## src/rtl/cdf53_lift_row_if.sv

```systemverilog
// Triplet-in / coefficient-pair-out bundle for the CDF 5/3 row lifting stage.
// The master is the row serialiser side and the slave is the lifting stage.
interface cdf53_lift_row_if #(
  parameter int LENGTH = 16,
  parameter int DATA_W = 8
);
  localparam int NP    = LENGTH / 2;
  localparam int IDX_W = (NP > 1) ? $clog2(NP) : 1;

  logic                     in_valid;
  logic [DATA_W-1:0]        x0;
  logic [DATA_W-1:0]        x1;
  logic [DATA_W-1:0]        x2;
  logic                     out_valid;
  logic signed [DATA_W+1:0] low;
  logic signed [DATA_W:0]   high;
  logic                     row_done;
  logic [IDX_W-1:0]         pair_idx;

  modport master (
    output in_valid, x0, x1, x2,
    input  out_valid, low, high, row_done, pair_idx
  );

  modport slave (
    input  in_valid, x0, x1, x2,
    output out_valid, low, high, row_done, pair_idx
  );
endinterface

```

## src/rtl/cdf53_lift_row.sv

```systemverilog
// Single-level CDF 5/3 integer lifting of one row, one triplet in and one (s,d) pair out per valid cycle.
// Optional macro CDF_CLAMP_EN clamps low to [0, 2^DATA_W-1] and high to the DATA_W signed range.
module cdf53_lift_row #(
  parameter int LENGTH = 16,
  parameter int DATA_W = 8
) (
  input  logic             clk,
  input  logic             resetn,
  cdf53_lift_row_if.slave  bus
);
  localparam int NP    = LENGTH / 2;
  localparam int IDX_W = (NP > 1) ? $clog2(NP) : 1;
  localparam int W3    = DATA_W + 3;
  localparam int LW    = DATA_W + 2;
  localparam int HW    = DATA_W + 1;
  localparam logic [IDX_W-1:0]     LAST_IDX = IDX_W'(NP - 1);
  localparam logic signed [W3-1:0] ROUND    = W3'(2);
`ifdef CDF_CLAMP_EN
  localparam logic signed [W3-1:0] LOW_MAX  = W3'((1 << DATA_W) - 1);
  localparam logic signed [W3-1:0] HIGH_MAX = W3'((1 << (DATA_W - 1)) - 1);
  localparam logic signed [W3-1:0] HIGH_MIN = -W3'(1 << (DATA_W - 1));
`endif

  typedef enum logic {ROW_START, IN_ROW} state_t;

  state_t                state_q, state_d;
  logic [IDX_W-1:0]      idx_q, idx_d;
  logic signed [HW-1:0]  d_prev_q, d_prev_d;
  logic signed [LW-1:0]  low_q, low_d;
  logic signed [HW-1:0]  high_q, high_d;
  logic [IDX_W-1:0]      pair_idx_q, pair_idx_d;
  logic                  out_valid_q, out_valid_d;
  logic                  row_done_q, row_done_d;

  logic [HW-1:0]         even_sum;
  logic [HW-1:0]         even_half;
  logic signed [W3-1:0]  d_w;
  logic signed [W3-1:0]  dl_w;
  logic signed [W3-1:0]  upd_w;
  logic signed [LW-1:0]  low_val;
  logic signed [HW-1:0]  high_val;
`ifdef CDF_CLAMP_EN
  logic signed [W3-1:0]  s_w;
`endif

  // Predict and update datapath, all evaluated in the input cycle.
  always_comb begin
    even_sum  = {1'b0, bus.x0} + {1'b0, bus.x2};
    even_half = even_sum >> 1;
    d_w       = $signed({3'b000, bus.x1}) - $signed({2'b00, even_half});
    // Symmetric extension at the row start: d[-1] mirrors d[0].
    dl_w      = (state_q == ROW_START) ? d_w : W3'(d_prev_q);
    upd_w     = (dl_w + d_w + ROUND) >>> 2;
`ifdef CDF_CLAMP_EN
    s_w = $signed({3'b000, bus.x0}) + upd_w;
    if (s_w < 0) begin
      low_val = '0;
    end else if (s_w > LOW_MAX) begin
      low_val = LW'(LOW_MAX);
    end else begin
      low_val = LW'(s_w);
    end
    if (d_w < HIGH_MIN) begin
      high_val = HW'(HIGH_MIN);
    end else if (d_w > HIGH_MAX) begin
      high_val = HW'(HIGH_MAX);
    end else begin
      high_val = HW'(d_w);
    end
`else
    low_val  = LW'($signed({3'b000, bus.x0}) + upd_w);
    high_val = HW'(d_w);
`endif
  end

  always_comb begin
    state_d     = state_q;
    idx_d       = idx_q;
    d_prev_d    = d_prev_q;
    low_d       = low_q;
    high_d      = high_q;
    pair_idx_d  = pair_idx_q;
    out_valid_d = 1'b0;
    row_done_d  = 1'b0;
    if (bus.in_valid) begin
      low_d       = low_val;
      high_d      = high_val;
      out_valid_d = 1'b1;
      pair_idx_d  = idx_q;
      // The unclamped d feeds the next update so the lifting stays exact.
      d_prev_d    = HW'(d_w);
      row_done_d  = (idx_q == LAST_IDX);
      if (idx_q == LAST_IDX) begin
        idx_d   = '0;
        state_d = ROW_START;
      end else begin
        idx_d   = idx_q + IDX_W'(1);
        state_d = IN_ROW;
      end
    end
  end

  always_ff @(posedge clk) begin
    if (!resetn) begin
      state_q     <= ROW_START;
      idx_q       <= '0;
      d_prev_q    <= '0;
      low_q       <= '0;
      high_q      <= '0;
      pair_idx_q  <= '0;
      out_valid_q <= 1'b0;
      row_done_q  <= 1'b0;
    end else begin
      state_q     <= state_d;
      idx_q       <= idx_d;
      d_prev_q    <= d_prev_d;
      low_q       <= low_d;
      high_q      <= high_d;
      pair_idx_q  <= pair_idx_d;
      out_valid_q <= out_valid_d;
      row_done_q  <= row_done_d;
    end
  end

  assign bus.out_valid = out_valid_q;
  assign bus.low       = low_q;
  assign bus.high      = high_q;
  assign bus.row_done  = row_done_q;
  assign bus.pair_idx  = pair_idx_q;
endmodule

```

## src/flat_wrapper.sv

```systemverilog
// flat-port wrapper written by rule: the top's interface ports become plain ports
module cdf53_lift_row_flat 
#(
  parameter int LENGTH = 16,
  parameter int DATA_W = 8
)
  (clk, resetn, bus_in_valid, bus_x0, bus_x1, bus_x2, bus_out_valid, bus_low, bus_high, bus_row_done, bus_pair_idx);
  cdf53_lift_row_if #(.LENGTH(LENGTH), .DATA_W(DATA_W)) bus_i ();
  input  logic clk;
  input  logic resetn;
  input wire logic [$bits(bus_i.in_valid)-1:0] bus_in_valid;
  input wire logic [$bits(bus_i.x0)-1:0] bus_x0;
  input wire logic [$bits(bus_i.x1)-1:0] bus_x1;
  input wire logic [$bits(bus_i.x2)-1:0] bus_x2;
  output wire logic [$bits(bus_i.out_valid)-1:0] bus_out_valid;
  output wire logic [$bits(bus_i.low)-1:0] bus_low;
  output wire logic [$bits(bus_i.high)-1:0] bus_high;
  output wire logic [$bits(bus_i.row_done)-1:0] bus_row_done;
  output wire logic [$bits(bus_i.pair_idx)-1:0] bus_pair_idx;
  assign bus_i.in_valid = bus_in_valid;
  assign bus_i.x0 = bus_x0;
  assign bus_i.x1 = bus_x1;
  assign bus_i.x2 = bus_x2;
  assign bus_out_valid = bus_i.out_valid;
  assign bus_low = bus_i.low;
  assign bus_high = bus_i.high;
  assign bus_row_done = bus_i.row_done;
  assign bus_pair_idx = bus_i.pair_idx;
  cdf53_lift_row #(.LENGTH(LENGTH), .DATA_W(DATA_W)) u_core (.clk(clk), .resetn(resetn), .bus(bus_i));
endmodule
```

## config.mk

```make
export PLATFORM = ihp-sg13g2
export DESIGN_NAME = cdf53_lift_row_flat
export DESIGN_NICKNAME = d
export VERILOG_FILES = /design/src/rtl/cdf53_lift_row_if.sv /design/src/rtl/cdf53_lift_row.sv /design/src/flat_wrapper.sv
export SDC_FILE = /design/constraint.sdc
export NUM_CORES = 1
export LEC_CHECK = 0
export BUFFER_PORTS_ARGS = -buffer_cell sg13g2_buf_4
export CAP_MARGIN = 10
export CORE_MARGIN = 20
export CORE_UTILIZATION = 45
export CTS_BUF_LIST = sg13g2_buf_8
export DETAILED_ROUTE_END_ITERATION = 16
export PLACE_DENSITY_LB_ADDON = 0.05
export SYNTH_ARGS = -nofsm -noshare
export SYNTH_HDL_FRONTEND = slang
export SYNTH_SLANG_ARGS = --single-unit
```

## constraint.sdc

```tcl
create_clock -name clk -period 6.6 [get_ports clk]
set_input_delay 0.66 -clock clk [delete_from_list [all_inputs] [get_ports clk]]
set_output_delay 0.66 -clock clk [all_outputs]
set_load 0.02 [all_outputs]
```

==> results of run 1 <==
==> critical path: cells and delay by family <==
family	cells	cell delay (ns)
AO/OA/AOI/OAI	7	1.76
AND/OR/NAND/NOR	5	0.78
XOR/XNOR	3	0.52
multiplexers	1	0.20
buffers and inverters	2	0.14
==> cells in the mapped netlist <==
cell type	count	area, um^2
nand2_1	55	399
nor2_1	53	385
xnor2_1	37	537
o21ai_1	34	308
a21oi_1	32	290
dfrbpq_1	28	1370
nand3_1	24	218
a21o_1	23	292
buf_1	23	167
inv_1	18	98.0
and2_1	17	154
xor2_1	15	218
nand2b_1	13	118
nor3_1	13	118
nand4_1	12	131
a22oi_1	11	119
mux2_1	11	200
a221oi_1	10	145
buf_4	9	131
buf_8	9	212
nor4_1	7	76.2
and3_1	6	76.2
nor2b_1	6	54.4
and4_1	5	72.6
or3_1	5	63.5
buf_2	4	36.3
nand3b_1	4	50.8
or2_1	4	36.3
or3_2	4	58.1
a21o_2	2	29.0
nor4_2	2	43.5
or2_2	2	21.8
or4_2	2	32.7
a21oi_2	1	14.5
and3_2	1	12.7
buf_16	1	45.4
inv_4	1	10.9
mux2_2	1	20.0
nand2_2	1	10.9
nor3_2	1	16.3
or4_1	1	14.5
tiehi	1	7.26
==> area by class of cell <==
class	count	area [um^2]
inverter	19	109
multi-input combinational	415	4340
fill	830	6480
clock buffer	5	118
timing repair buffer	71	878
sequential	28	1370
tie	28	203
==> registers in the layout (all words and copies together), names as in the netlist <==
name,count
u_core.bus.low,10
u_core.bus.out_valid,1
u_core.bus.pair_idx,3
u_core.bus.row_done,1
u_core.d_prev_q,9
u_core.idx_q,3
u_core.state_q,1
==> cell families after synthesis <==
kind of cell / Yosys count / share of synthesized area
compound gates: 113 / 0.187
simple gates: 238 / 0.337
flops: 28 / 0.214
other cells: 1 / 0.00113
xor+xnor: 52 / 0.118
buf+inv: 65 / 0.109
mux: 12 / 0.0342
==> power groups by stage <==
stage | registers, mW | logic (mW) | clock network, mW
6_report | 0.281 | 0.388 | 0.0961
5_1_grt | 0.284 | 0.429 | 0.104
4_1_cts | 0.282 | 0.390 | 0.0982
3_5_place_dp | 0.284 | 0.388 | 0
3_3_place_gp | 0.283 | 0.382 | 0
2_1_floorplan | 0.291 | 0.305 | 0
==> routing by layer <==
metal   share of wire  global-route usage  vias to the layer above  routed length (um)
Metal2           0.57               0.177                     1520                7040
Metal4          0.026             0.00142                        2                 326
Metal5         0.0013                   0                        -                  16
Metal3           0.40              0.0939                       59                5010
Metal1              -                   -                     1863                   -
==> metrics by stage <==
stage	setup slack [ns]	utilization	total power, mW	hold WS, ns
finish	2.55	0.520	0.765	0.298
global route	2.27	0.520	0.816	0.315
CTS	2.57	0.520	0.769	0.302
detailed placement	2.42	0.511	0.672	0.293
global placement	2.59	0.511	0.666	0.291
floorplan	3.07	-	0.596	0.298
==> how the worst max path moves through the flow <==
stage	from	end	slack [ns]	cells after the start
6_report	bus_x0[0]	u_core.bus.low[7]$_SDFFE_PN0P_	2.55	18
5_1_grt	bus_x0[0]	u_core.bus.low[7]$_SDFFE_PN0P_	2.27	18
4_1_cts	bus_x0[0]	u_core.bus.low[7]$_SDFFE_PN0P_	2.57	18
3_5_place_dp	bus_x2[0]	u_core.bus.low[7]$_SDFFE_PN0P_	2.42	18
3_3_place_gp	bus_x0[0]	u_core.bus.low[7]$_SDFFE_PN0P_	2.59	18
2_1_floorplan	bus_x0[0]	u_core.bus.low[7]$_SDFFE_PN0P_	3.07	22
==> reports/results.ini, run 1 <==
[worst_setup_path]
crit_top_cell=a221oi_1
r2r-start=u_core.state_q$_SDFFE_PN0P_
cp.arrival_ns=4.07
cpPeakStageDelay_ns=0.34
crit_type=primary input to flip-flop
r2r_end=u_core.bus.low[7]$_SDFFE_PN0P_
reg2reg_depth=15
endpoint_kind=flip-flop
critPathRequiredTime_ns=6.62
startpoint_type=primary input
timing.reg2reg.setup_slack_ns=3.77
path_cells=buf_4, a21o_2, a221oi_1, a21o_2, xnor2_1, a221oi_1, or3_2, nand3_1, a22oi_1, xor2_1, mux2_1, xor2_1, inv_1, a221oi_1, a22oi_1, and2_1, or4_1, nand4_1
crit_path_top_delay_cell=a221oi_1
crit_fanout=8

[pwr]
p_seq_frac=0.367
ir_worst_vdd_uv=2460
swShare=0.352
p_sw_uw=270
clock_power_share=0.126
combPwrFrac=0.507
power.density_nw_per_um2=109
intPower_uw=495
p_leak_nw=433

[run_status]
outcome=complete, no violations

[timing]
tns_ns=0
drv_fanout=0
min_period_over_period=0.614
tightest_slew_ns=0.398
clock_skew_ns=0.00328
grt_setup_unrepaired=no
period_minus_slack_ns=4.05
fmax_mhz=247
max_slew_margin=0.841
hold_violations=0
setup-violations-final=0
finalMaxSlewViolations=0

[routing]
ant_nets=0
num_vias=3444
drtPass1Iterations=4
drc=0
post_drt_wl_per_cell_um=21.9
drtIter0Drc=164
routed_wl_um=12400
routed_via_density=6.08

[synthesis]
ys_ff_latch=28
synth_area_um2=6420
yosysWarnings=1
ys_seq_area_frac=0.214
synthCells=509
syn_avg_cell_area_um2=12.6
synthDistinctLibCells=42

[global_routing]
track_usage=0.0656
first_global_vias=3354
grt_pass1_wl_um=20400
grt_max_degree=9
gr-total-overflow=0
antenna_found_initial=0

[final_layout]
n_antenna_cell=0
fin_area_um2=7020
syn_to_final_growth_pct=9.36
stdcell_count=566
drive_above_1_share=0.129
layout_common_cells=nand2_1 (55), nor2_1 (53), buf_4 (50), xnor2_1 (37), o21ai_1 (34)
layout_commonest_cell=nand2_1
finalNetCount=595

[clock_tree]
cts_tree=built
cts_resized=0
postCtsHoldBufs=0
clk_pin_slew_ns=0.03
post-cts-setup-buffers=0
clock_path_buffers=2
insertion_delay_ns=0.14
cts_buffers=5
root_buffer=buf_8
cts.sinks=28
htree_num_levels=2

[floorplanning]
rows=30
die_height_um=159
tap_cells=0
dieArea_um2=25400
ios=51
die_w_um=159
start_util=0.475
placeableCoreArea_um2=13500

[placed_design]
gp_congestion=0.512
dp.final_hpwl_um=10400
numPortBuffers=50
dpl.cell_count=561
post_dp_cell_area_um2=6900

[hold_path]
hold_path.class=flip-flop to flip-flop
min_from=u_core.bus.low[0]$_SDFFE_PN0P_
hold_depth=2
min_delay_worst_endpoint=u_core.bus.low[0]$_SDFFE_PN0P_

[run]
drv_cap=0

Power figures use the tool's default switching activity.
==> run 2: changes to the inputs <==
==> constraint.sdc (replaced) <==
create_clock -name clk -period 3.9 [get_ports clk]
set_input_delay 0.39 -clock clk [delete_from_list [all_inputs] [get_ports clk]]
set_output_delay 0.39 -clock clk [all_outputs]
set_load 0.02 [all_outputs]
==> reports/results.ini, run 2 (same netlist as run 1, synthesis figures left out) <==
[run_status]
outcome=complete, no violations

[global_routing]
track_usage=0.0648  ; -0.000773
first_global_vias=3465  ; +3.3%
busiest_layer=Metal2
use_metal3=0.0957  ; +0.00176
grt_pass1_wl_um=20200  ; -1.1%
gr-total-overflow=0  ; unchanged
grt_util_metal4=0.00142  ; unchanged
grt.metal2_usage=0.171  ; -0.00587
grt_max_degree=9  ; unchanged
antenna_found_initial=0  ; unchanged

[floorplanning]
rows=30  ; unchanged
start_util=0.475  ; unchanged
dieArea_um2=25400  ; unchanged
placeableCoreArea_um2=13500  ; unchanged
die_height_um=159  ; unchanged
tap_cells=0  ; unchanged
die_w_um=159  ; unchanged
ios=51  ; unchanged

[pwr]
p_leak_nw=428  ; -1.1%
p_seq_frac=0.366  ; about the same
clock_power_share=0.124  ; -0.002
swShare=0.351  ; -0.00170
ir_worst_vdd_uv=2810  ; +14%
combPwrFrac=0.510  ; +0.003
intPower_uw=840  ; +70%
power.density_nw_per_um2=184  ; +69%
finalPower_mw=1.30  ; +69%
p_sw_uw=454  ; +69%

[timing]
min_period_over_period=0.892
period_minus_slack_ns=3.48
hold_violations=0  ; unchanged
tightest_slew_ns=0.371  ; -0.0267 ns
max_slew_margin=0.852  ; +0.0106
tns_ns=0  ; unchanged
fmax_mhz=287
grt_setup_unrepaired=no
finalMaxSlewViolations=0  ; unchanged
setup-violations-final=0  ; unchanged
clock_skew_ns=0.00119  ; -0.00209 ns
drv_fanout=0  ; unchanged

[routing]
ant_nets=0  ; unchanged
routed_wl_um=12200  ; -1.6%
num_vias=3471  ; +0.78%
drtIter0Drc=133  ; -19%
drtPass1Iterations=4  ; unchanged
routed_via_density=6.09  ; about the same
post_drt_wl_per_cell_um=21.4  ; -2.3%
drc=0  ; unchanged

[worst_setup_path]
path_cells=buf_4, and3_2, a221oi_1, buf_2, a21o_2, a221oi_1, a21o_1, and2_1, nand3_1, a22oi_1, xor2_1, mux2_1, xor2_1, inv_1, a221oi_1, a22oi_1, and2_1, or4_1, nand4_1
startpoint_type=primary input
endpoint_kind=flip-flop
cpPeakStageDelay_ns=0.34  ; about the same
crit_top_cell=a221oi_1
cp.arrival_ns=3.50  ; -0.57 ns
crit_type=primary input to flip-flop
crit_fanout=8  ; unchanged
crit_path_top_delay_cell=a221oi_1
critPathRequiredTime_ns=3.92  ; -2.70 ns

[final_layout]
layout_commonest_cell=nand2_1
finalNetCount=599  ; +0.67%
n_antenna_cell=0  ; unchanged
syn_to_final_growth_pct=9.87
layout_common_cells=nand2_1 (55), nor2_1 (53), buf_4 (50), xnor2_1 (37), o21ai_1 (34)
largest_reg_flops=10  ; unchanged
drive_above_1_share=0.132  ; +0.00260

[placed_design]
dp.final_hpwl_um=10000  ; -3.0%
numPortBuffers=50  ; unchanged
gp_congestion=0.511  ; about the same

[run]
drv_cap=0  ; unchanged

[clock_tree]
cts_tree=built
htree_num_levels=2  ; unchanged
cts.sinks=28  ; unchanged
insertion_delay_ns=0.14  ; about the same
clk_pin_slew_ns=0.03  ; about the same
clock_path_buffers=2  ; unchanged
root_buffer=buf_8
cts_buffers=5  ; unchanged

[hold_path]
hold_path.class=flip-flop to flip-flop

[run 2: changes by cell type in the layout (fill, tap and decap cells not counted)]
cell and delta:
buf_1 +2, buf_2 +2
[run 2: power groups by stage]
stage | logic (mW) | clock network (mW) | registers (mW)
finish | 0.660 | 0.161 | 0.474
global route | 0.734 | 0.176 | 0.479
global placement | 0.649 | 0 | 0.480
floorplan | 0.515 | 0 | 0.493
detailed placement | 0.658 | 0 | 0.479
CTS | 0.660 | 0.165 | 0.476
[run 2: timing repair]
action                                  CTS  global route
endpoints found under the setup margin    0             5
gates resized for setup                   0             0
setup buffers                             0             4
hold buffers                              0             0
[run 2: worst paths after layout]
path | startpoint | endpoint | slack [ns] | cells after the start
min | u_core.bus.low[6]$_SDFFE_PN0P_ | u_core.bus.low[6]$_SDFFE_PN0P_ | 0.30 | 2
min reg2reg | u_core.bus.low[6]$_SDFFE_PN0P_ | u_core.bus.low[6]$_SDFFE_PN0P_ | 0.30 | 2
max reg2reg | u_core.state_q$_SDFFE_PN0P_ | u_core.bus.low[7]$_SDFFE_PN0P_ | 1.07 | 15
max | bus_x0[0] | u_core.bus.low[7]$_SDFFE_PN0P_ | 0.42 | 19
[run 2: worst max-delay path, delay by kind of cell]
kind	cells	cell delay, ns
and+or+nand+nor	6	0.92
muxes	1	0.20
AOI/OAI and AO/OA	7	1.42
buffers and inverters	3	0.26
xor gates and xnor gates	2	0.32
[run 2: final cells by class]
type                            count  area, um^2
Fill cell                         846        6450
Multi-Input combinational cell    415        4340
Sequential cell                    28        1370
Timing Repair Buffer               75         911
Tie cell                           28         203
Clock buffer                        5         118
Inverter                           19         109
[run 2: through the flow]
step	hold WS, ns	setup WS, ns	cells	cell area [um^2]	utilization
3_3_place_gp	0.293	0.232	561	6900	0.511
6_report	0.300	0.420	570	7050	0.522
2_1_floorplan	0.298	0.637	536	6610	-
3_5_place_dp	0.298	0.0436	561	6900	0.511
4_1_cts	0.307	0.195	566	7020	0.520
5_1_grt	0.321	0.0754	570	7050	0.522
[run 2: routing by layer]
layer / vias up / wire length, um / part of all wire
Metal4: 4 / 310 / 0.025
Metal1: 1874 / - / -
Metal5: - / 8 / 0.00066
Metal2: 1529 / 6930 / 0.57
Metal3: 64 / 4940 / 0.41
